<file path="config.mk">
export PLATFORM = ihp-sg13g2
export DESIGN_NAME = fir_filter_flat
export DESIGN_NICKNAME = d
export VERILOG_FILES = /design/src/rtl/fir_pkg.sv /design/src/rtl/fir_filter_if.sv /design/src/rtl/fir_control.sv /design/src/rtl/fir_filter.sv /design/src/flat_wrapper.sv
export SDC_FILE = /design/constraint.sdc
export NUM_CORES = 2
export LEC_CHECK = 0
export BUFFER_PORTS_ARGS = -buffer_cell sg13g2_buf_2
export CORE_MARGIN = 20
export CORE_UTILIZATION = 60
export CTS_BUF_LIST = sg13g2_buf_16
export CTS_CLUSTER_SIZE = 5
export DETAILED_ROUTE_END_ITERATION = 6
export PLACE_DENSITY = 0.79
export SLEW_MARGIN = 20
export SYNTH_ARGS = -nofsm -noshare
export SYNTH_HDL_FRONTEND = slang
export SYNTH_SLANG_ARGS = --single-unit
</file>
<file path="constraint.sdc">
create_clock -name clk -period 7.8 [get_ports clk]
set_input_delay 0.78 -clock clk [delete_from_list [all_inputs] [get_ports clk]]
set_output_delay 0.78 -clock clk [all_outputs]
set_load 0.01 [all_outputs]
</file>
<file path="src/rtl/fir_pkg.sv">
// Shared types and constants for the serial-MAC FIR filter: FSM state encoding,
// default geometry and the default tap coefficient table.
package fir_pkg;

    localparam int DEFAULT_WIDTH  = 16;
    localparam int DEFAULT_LENGHT = 64;

    typedef enum logic [1:0] {
        IDLE,
        LOADING_STATE,
        CALCULATION_STATE,
        OUTPUT_STATE
    } state_t;

    typedef logic [DEFAULT_LENGHT*DEFAULT_WIDTH-1:0] coeff_vec_t;

    // Tap k lives in bits [k*WIDTH +: WIDTH]; the ends hold the signed extremes.
    function automatic coeff_vec_t gen_coeffs();
        coeff_vec_t v;
        int         c;
        v = '0;
        for (int k = 0; k < DEFAULT_LENGHT; k++) begin
            if (k == 0)
                c = 32767;
            else if (k == DEFAULT_LENGHT - 1)
                c = -32768;
            else
                c = k * 513 - 16000;
            v[k*DEFAULT_WIDTH +: DEFAULT_WIDTH] = c[DEFAULT_WIDTH-1:0];
        end
        return v;
    endfunction

    localparam coeff_vec_t COEFFS = gen_coeffs();

endpackage

</file>
<file path="src/rtl/fir_filter_if.sv">
// Sample-in / result-out handshake bundle of the FIR filter.
interface fir_filter_if
    import fir_pkg::*;
#(
    parameter int WIDTH     = DEFAULT_WIDTH,
    parameter int OUT_WIDTH = 2*DEFAULT_WIDTH + $clog2(DEFAULT_LENGHT)
);
    logic signed [WIDTH-1:0]     FIR_input;
    logic                        input_valid;
    logic signed [OUT_WIDTH-1:0] FIR_output;
    logic                        output_valid;
    logic                        ready_for_input;

    modport master (
        output FIR_input, input_valid,
        input  FIR_output, output_valid, ready_for_input
    );

    modport slave (
        input  FIR_input, input_valid,
        output FIR_output, output_valid, ready_for_input
    );
endinterface

</file>
<file path="src/rtl/fir_control.sv">
// Sequencer for the serial FIR: accept, shift, LENGHT MAC cycles, publish.
//
// state             | meaning
// IDLE              | ready for a sample; clears acc on the cycle after OUTPUT
// LOADING_STATE     | shift captured sample into the delay line
// CALCULATION_STATE | one MAC per cycle, tap_cnt = 0 .. LENGHT-1
// OUTPUT_STATE      | register acc into FIR_output and pulse output_valid
module fir_control
    import fir_pkg::*;
#(
    parameter int LENGHT = DEFAULT_LENGHT
) (
    input  logic                       clk,
    input  logic                       reset,
    input  logic                       input_valid,
    output logic                       load_input,
    output logic                       load_result,
    output logic                       counter_co,
    output logic                       clr_result,
    output logic                       output_valid_interconnect,
    output logic                       ready_for_input,
    output logic [$clog2(LENGHT)-1:0]  tap_cnt,
    output state_t                     present_state
);
    localparam int            CW       = $clog2(LENGHT);
    localparam logic [CW-1:0] LAST_TAP = CW'(LENGHT - 1);

    state_t        state_q, state_d;
    logic [CW-1:0] cnt_q, cnt_d;
    logic          from_out_q;

    always_ff @(posedge clk) begin
        if (reset) begin
            state_q    <= IDLE;
            cnt_q      <= '0;
            from_out_q <= 1'b0;
        end else begin
            state_q    <= state_d;
            cnt_q      <= cnt_d;
            from_out_q <= (state_q == OUTPUT_STATE);
        end
    end

    always_comb begin
        state_d                   = state_q;
        cnt_d                     = cnt_q;
        load_input                = 1'b0;
        load_result               = 1'b0;
        counter_co                = 1'b0;
        clr_result                = 1'b0;
        output_valid_interconnect = 1'b0;
        ready_for_input           = 1'b0;
        case (state_q)
            IDLE: begin
                ready_for_input = 1'b1;
                clr_result      = from_out_q;
                if (input_valid)
                    state_d = LOADING_STATE;
            end
            LOADING_STATE: begin
                load_input = 1'b1;
                state_d    = CALCULATION_STATE;
            end
            CALCULATION_STATE: begin
                load_result = 1'b1;
                if (cnt_q == LAST_TAP) begin
                    counter_co = 1'b1;
                    cnt_d      = '0;
                    state_d    = OUTPUT_STATE;
                end else begin
                    cnt_d = cnt_q + 1'b1;
                end
            end
            OUTPUT_STATE: begin
                output_valid_interconnect = 1'b1;
                state_d                   = IDLE;
            end
            default: state_d = IDLE;
        endcase
    end

    assign tap_cnt       = cnt_q;
    assign present_state = state_q;

endmodule

</file>
<file path="src/rtl/fir_filter.sv">
// Direct-form FIR with one shared multiplier: delay line, full-precision MAC
// accumulator and held output register, sequenced by fir_control.
module fir_filter
    import fir_pkg::*;
#(
    parameter int                       WIDTH       = DEFAULT_WIDTH,
    parameter int                       LENGHT      = DEFAULT_LENGHT,
    parameter logic [LENGHT*WIDTH-1:0]  COEFF_TABLE = COEFFS
) (
    input  logic       clk,
    input  logic       reset,
    fir_filter_if.slave bus
);
    localparam int OUT_WIDTH = 2*WIDTH + $clog2(LENGHT);
    localparam int CW        = $clog2(LENGHT);

    logic                        load_input, load_result, counter_co, clr_result;
    logic                        output_valid_interconnect, ready_for_input;
    logic [CW-1:0]               tap_cnt;
    state_t                      present_state;

    logic signed [WIDTH-1:0]     coef [LENGHT];
    logic signed [WIDTH-1:0]     tap_q [LENGHT];
    logic signed [WIDTH-1:0]     sample_q;
    logic signed [2*WIDTH-1:0]   prod;
    logic signed [OUT_WIDTH-1:0] acc_q, acc_d;
    logic signed [OUT_WIDTH-1:0] out_q;
    logic                        ov_q;

    fir_control #(.LENGHT(LENGHT)) control (
        .clk                       (clk),
        .reset                     (reset),
        .input_valid               (bus.input_valid),
        .load_input                (load_input),
        .load_result               (load_result),
        .counter_co                (counter_co),
        .clr_result                (clr_result),
        .output_valid_interconnect (output_valid_interconnect),
        .ready_for_input           (ready_for_input),
        .tap_cnt                   (tap_cnt),
        .present_state             (present_state)
    );

    for (genvar g = 0; g < LENGHT; g++) begin : g_coef
        assign coef[g] = COEFF_TABLE[g*WIDTH +: WIDTH];
    end

    // Accumulator is wide enough for LENGHT worst-case products, so no saturation.
    always_comb begin
        prod  = tap_q[tap_cnt] * coef[tap_cnt];
        acc_d = acc_q;
        if (clr_result)
            acc_d = '0;
        else if (load_result)
            acc_d = acc_q + OUT_WIDTH'(prod);
    end

    always_ff @(posedge clk) begin
        if (reset) begin
            sample_q <= '0;
            for (int k = 0; k < LENGHT; k++)
                tap_q[k] <= '0;
            acc_q <= '0;
            out_q <= '0;
            ov_q  <= 1'b0;
        end else begin
            if (present_state == IDLE && bus.input_valid)
                sample_q <= bus.FIR_input;
            if (load_input) begin
                tap_q[0] <= sample_q;
                for (int k = 1; k < LENGHT; k++)
                    tap_q[k] <= tap_q[k-1];
            end
            acc_q <= acc_d;
            ov_q  <= output_valid_interconnect;
            if (output_valid_interconnect)
                out_q <= acc_q;
        end
    end

    assert property (@(posedge clk) disable iff (reset) counter_co |=> output_valid_interconnect);

    assign bus.FIR_output      = out_q;
    assign bus.output_valid    = ov_q;
    assign bus.ready_for_input = ready_for_input;

endmodule

</file>
<file path="src/flat_wrapper.sv">
// flat-port wrapper written by rule: the top's interface ports become plain ports
module fir_filter_flat import fir_pkg::*;
#(
    parameter int                       WIDTH       = DEFAULT_WIDTH,
    parameter int                       LENGHT      = DEFAULT_LENGHT,
    parameter logic [LENGHT*WIDTH-1:0]  COEFF_TABLE = COEFFS
)
  (clk, reset, bus_FIR_input, bus_input_valid, bus_FIR_output, bus_output_valid, bus_ready_for_input);
  fir_filter_if #(.WIDTH(WIDTH), .OUT_WIDTH((38))) bus_i ();
  input  logic clk;
  input  logic reset;
  input wire logic [$bits(bus_i.FIR_input)-1:0] bus_FIR_input;
  input wire logic [$bits(bus_i.input_valid)-1:0] bus_input_valid;
  output wire logic [$bits(bus_i.FIR_output)-1:0] bus_FIR_output;
  output wire logic [$bits(bus_i.output_valid)-1:0] bus_output_valid;
  output wire logic [$bits(bus_i.ready_for_input)-1:0] bus_ready_for_input;
  assign bus_i.FIR_input = bus_FIR_input;
  assign bus_i.input_valid = bus_input_valid;
  assign bus_FIR_output = bus_i.FIR_output;
  assign bus_output_valid = bus_i.output_valid;
  assign bus_ready_for_input = bus_i.ready_for_input;
  fir_filter #(.WIDTH(WIDTH), .LENGHT(LENGHT), .COEFF_TABLE(COEFF_TABLE)) u_core (.clk(clk), .reset(reset), .bus(bus_i));
endmodule
</file>
## Word level (Yosys, flattened, before mapping)

Memories as Yosys holds them, arrays and structs flattened. A register that Yosys moved wholly into a read port is not among the register bits.
Index checks and enable logic that the tools add are counted.
Widths: inputs -> output; s select.

| storage, ports and cells | value |
|---|---|
| bits in read-only memories | 1024 |
| memories | 2 |
| input bits | 19 |
| RAM bits | 1024 |
| logic and storage cells | 170 |
| bits in registers | 102 |
| output and inout bits | 40 |

Memory list:

| name | words | width | read ports | clocked after memory_dff | wr ports | line | RTL |
|---|---|---|---|---|---|---|---|
| (no name shown) | 64 | 16 | 1 | 0 | 0 | fir_filter.sv:50 | `prod = tap_q[tap_cnt] * coef[tap_cnt];` |
| u_core.tap_q | 64 | 16 | 64 | 1 | 64 | fir_filter.sv:23 | `logic signed [WIDTH-1:0] tap_q [LENGHT];` |

| operators by class | value |
|---|---|
| multiplexer cells | 82 |
| reduce and logical (&&, ||, !) cells | 4 |
| magnitude comparators | 1 |
| bitwise operators | 65 |
| equality and inequality tests | 6 |
| $add $sub $neg | 2 |
| multiply operators | 1 |

Operators with widths:

| cell | number |
|---|---|
| $mux 16 | 66 |
| $or 1x1->1 | 64 |
| $add 38x32->38 | 1 |
| $mul 16x16->32 | 1 |
| $mux 6 | 3 |
| $mux 1 | 10 |
| $pmux 2 s4 | 1 |
| $ge 7x7->1 const B | 1 |
| $not 6->7 | 1 |
| $add 6x1->6 const B | 1 |
| $eq 6x6->1 const B | 1 |
| $eq 2x2->1 const B | 2 |
| $mux 2 | 2 |
| $ne 2x2->1 const B | 2 |
| $eq 2x1->1 const B | 1 |
| $logic_not 2->1 | 1 |
| $reduce_and 2->1 | 1 |
| $reduce_or 2->1 | 1 |
| $logic_and 1x1->1 | 1 |

## Depth between registers and ports, before layout

| depth | value |
|---|---|
| depth after elaboration | 6 |
| mapped depth | 52 |
| depth with buffers taken out | 35 |

## By module

From an unflattened synthesis, not the netlist that was laid out.

| second synthesis, totals | value |
|---|---|
| cells, all modules | 9424 |
| area total of the unflattened synthesis | 139294.3 sq um |

By module, submodules not included:

| module | area each (sq um) | sequential area each (sq um) | cells each | times used |
|---|---|---|---|---|
| fir_filter | 138447.0 | 54720.5 | 9373 | 1 |
| fir_control | 847.3 | 440.9 | 51 | 1 |

## Least setup slack after synthesis

Ideal clock, no wire load.

| timing path | value |
|---|---|
| path kind | register to register |
| start point | reg (tool-made name) |
| end point | reg u_core.acc_q[36] |
| clock period less this slack | 5317 ps |
| required time | 7676 ps |
| buffers on the path | 13 |
| cell stages (with the launch flop) | 48 |
| path slack | 2483 ps |
| arrival time | 5193 ps |
| setup time | 124 ps |
| cells stage by stage | dfrbpq_1 > buf_8 > buf_16 > buf_16 > mux4_1 > nor3_1 > or4_1 > buf_1 > or3_1 > buf_4 > a221oi_1 > buf_1 > o21ai_1 > a221oi_1 > buf_4 > xor2_1 > xnor2_1 > nand3_1 > [... 12 more ...] > buf_4 > a21oi_2 > o21ai_1 > a221oi_1 > o21ai_1 > a221oi_1 > or3_1 > a21oi_2 > o21ai_1 > a221oi_1 > nor3_2 > o21ai_1 > buf_4 > o21ai_1 > a21oi_2 > or3_1 > a21o_1 > a21oi_2 |

RTL lines:

| element | line | RTL |
|---|---|---|
| to (signal assigned) | fir_filter.sv:63 | `acc_q <= '0;` |
| to (signal assigned) | fir_filter.sv:74 | `acc_q <= acc_d;` |
| to (decl) | fir_filter.sv:26 | `logic signed [OUT_WIDTH-1:0] acc_q, acc_d;` |

==> run_results.csv <==
group,metric,value,unit
cts,clk_latency,0.48,ns
logic_synthesis,synth_area_per_cell,15.8,um2
detailed_routing,vias,66167,
floorplan,num_rows,122,
sta,finalSetupViolations,0,
detailed_routing,drtIter0Drc,5994,
logic_synthesis,syn_inst,8291,
final_layout,final_cell_mix,"1206 x a22oi_1, 1138 x inv_1, 1131 x dfrbpq_1, 1131 x tiehi, 791 x buf_1",
detailed_routing,routed_via_density,6.82,
final_layout,ff_latch_area,0.0554,mm2
global_route,overflow,0,
power,peakVddDrop,2750,uV
sta,relSlewSlack,41.3,%
global_route,grt_pass1_vias,61585,
final_layout,postLayoutCellArea,0.151,mm2
power,p_per_area,121,mW/mm2
logic_synthesis,yosysSeqAreaShare,42.4,%
worst_hold_path,hp-class,"reg2reg",
global_route,antenna_found_initial,0,
sta,fmax,0.135,GHz
worst_setup_path,end_kind,"flop",
sta,hold_viol_final,0,
cts,clock_path_buffers,4,
run_status,violations,"DRC, fanout limit",
sta,tightest_slew,1.47,ns
power,cellLeakagePower,5.14,uW
floorplan,dieArea,0.257,mm2
worst_setup_path,startpoint_type,"flop",
final_layout,diodes,0,
floorplan,tap_cells,0,
cts,clock-sinks,1131,
final_layout,drive_gt1_share,5.34,%
run,cap_violations,0,
placed_design,gp_congestion,0.559,
detailed_routing,routedWlPerCell,30.8,um
floorplan,io-pin-count,59,
logic_synthesis,ys.flop_type,"dfrbpq_1",
detailed_routing,antenna_left,0,
worst_setup_path,path_class,"reg2reg",
floorplan,die_h,507,um
placed_design,place_area,0.135,mm2
floorplan,die_x,507,um
global_route,grt.total_usage,14.4,%
detailed_routing,drc,6,
detailed_routing,drt-total-wl,298000,um
run_status,status,"finished with violations",
final_layout,syn_to_final_growth,15.4,%
sta,drv_fanout,1,
detailed_routing,dr.pass1.iters,7,
placed_design,hpwlAfterDp,213000,um
cts,cts_buffers,308,
worst_setup_path,crit_top_cell,"buf_1",
floorplan,core_area,0.215,mm2
final_layout,multi_input_area,0.0586,mm2
sta,timing.setup.tns,0,ns
cts,clockRootBuffer,"buf_16",
final_layout,layout.nets,9688,
logic_synthesis,synth_seq_cells,1131,
sta,fin_crit,7.41,ns
worst_setup_path,cp_slowest_stage_delay,0.27,ns
sta,drv_slew,0,
cts,tritoncts,"built",
worst_setup_path,crit_slowest_cell,"dfrbpq_1",
placed_design,port_buffers,58,
logic_synthesis,ys.warnings.count,1,
cts,clkTransAtPathRegs,0.02,ns
final_layout,n_fill_cell,9079,
final_layout,final_common_cell,"a22oi_1",
worst_setup_path,critPathMaxFanout,8,
sta,period_share,95.0,%
worst_setup_path,cp.required,8.08,ns
cts,htreeDepth,6,
global_route,grt_first_pass_wirelength,450000,um
logic_synthesis,ys_types,41,
global_route,grt_max_degree,17,
sta,fin_skew,0.0773,ns
logic_synthesis,synthesis.area,0.131,mm2
floorplan,start_util,60.8,%
worst_setup_path,arrival,7.69,ns
==> power by group <==
group	internal [uW]	switching, uW
combinational	584	1010
sequential	7900	25.3
clock	6270	2380
total	14800	3410
==> cells in the mapped netlist, types with 2 or more instances <==
| master | instances | area [um2] |
|---|---|---|
| nor2_2 | 6 | 65.3 |
| nand2_2 | 3 | 32.7 |
| nor2_1 | 566 | 4110 |
| xnor2_1 | 409 | 5940 |
| dfrbpq_1 | 1131 | 55400 |
| a21oi_2 | 13 | 189 |
| a22oi_1 | 1206 | 13100 |
| o21ai_1 | 423 | 3840 |
| dlygate4sd2_1 | 2 | 29.0 |
| mux2_1 | 326 | 5910 |
| nor4_1 | 47 | 512 |
| and3_1 | 38 | 483 |
| nand2_1 | 438 | 3180 |
| and3_2 | 2 | 25.4 |
| inv_2 | 3 | 21.8 |
| or3_1 | 23 | 292 |
| and4_1 | 30 | 435 |
| nor3_2 | 7 | 114 |
| buf_2 | 183 | 1660 |
| nand4_1 | 63 | 686 |
| mux4_1 | 151 | 5750 |
| inv_1 | 1137 | 6190 |
| xor2_1 | 121 | 1760 |
| or2_1 | 51 | 463 |
| nor4_2 | 14 | 305 |
| nor2b_1 | 57 | 517 |
| nand3_1 | 164 | 1490 |
| a221oi_1 | 98 | 1420 |
| nand3b_1 | 25 | 318 |
| buf_8 | 66 | 1560 |
| a21oi_1 | 334 | 3030 |
| or4_1 | 37 | 537 |
| nor3_1 | 125 | 1130 |
| buf_1 | 562 | 4080 |
| and2_1 | 79 | 717 |
| buf_4 | 131 | 1900 |
| nand2b_1 | 76 | 689 |
| a21o_1 | 114 | 1450 |
| buf_16 | 27 | 1220 |
| nor2b_2 | 2 | 25.4 |
==> sequential cells by signal (all words and copies together), names as in the netlist, named ones only <==
signal and cells:
u_core.tap_q 1024, u_core.acc_q 38, u_core.bus.FIR_output 38, u_core.sample_q 16, u_core.control.tap_cnt 6, u_core.control.present_state 2, u_core.control.from_out_q 1
==> per-stage QoR <==
stage	setup slack [ns]	hold WS (ns)	power [uW]	util [%]	std cells
final	0.392	0.260	18200	70.1	9698
after global routing	-0.0191	0.253	18600	70.1	9698
after CTS	0.366	0.221	18100	69.9	9651
after detailed placement	0.506	0.297	9500	62.8	9312
after global placement	0.700	0.293	9450	62.8	9312
after floorplan	2.48	0.278	9290	-	9421
==> critical path: cells and delay by family, from the launching register on <==
kind,cells,cell delay [ns]
compound gates,21,2.72
mux,2,0.44
simple gates,10,1.75
xor+xnor,2,0.39
buf+inv,9,1.58
flops,1,0.27
==> layout make-up <==
cell class,count,share of cell area [%]
Tie cell,1131,5.45
Multi-Input combinational cell,5048,38.9
Clock buffer,337,10.1
Inverter,1140,4.12
Sequential cell,1131,36.8
Timing Repair Buffer,909,4.62
Clock inverter,2,0.0108
==> cells by family after synthesis <==
family          count (synthesis)  share of synthesized area [%]
flops                        1131                           42.4
compound gates               2188                           17.6
other cells                     1                        0.00556
xor+xnor                      530                           5.89
mux                           477                           8.94
simple gates                 1853                           12.3
buf+inv                      2111                           12.8
==> final timing paths <==
| path | from | to | slack (ns) | cells after the start |
|---|---|---|---|---|
| max | flop | u_core.acc_q[36] | 0.39 | 44 |
| min | u_core.tap_q[57][11] | u_core.tap_q[58][11] | 0.26 | 2 |
| max reg2reg | flop | u_core.acc_q[36] | 0.39 | 44 |
| min reg2reg | u_core.tap_q[57][11] | u_core.tap_q[58][11] | 0.26 | 2 |
==> what timing repair did <==
item	CTS	global route
endpoints found under the setup margin	0	4
gates resized for setup	0	16
hold buffers	0	0
setup buffers	0	47
==> layer usage <==
| metal | GRT usage (%) | wire [um] | vias to the layer above |
|---|---|---|---|
| Metal1 | - | - | 31174 |
| Metal2 | 37.2 | 149000 | 30891 |
| Metal3 | 20.8 | 120000 | 3984 |
| Metal4 | 1.40 | 28800 | 118 |
| Metal5 | 0.0563 | 931 | - |
Power figures use the tool's default switching activity.
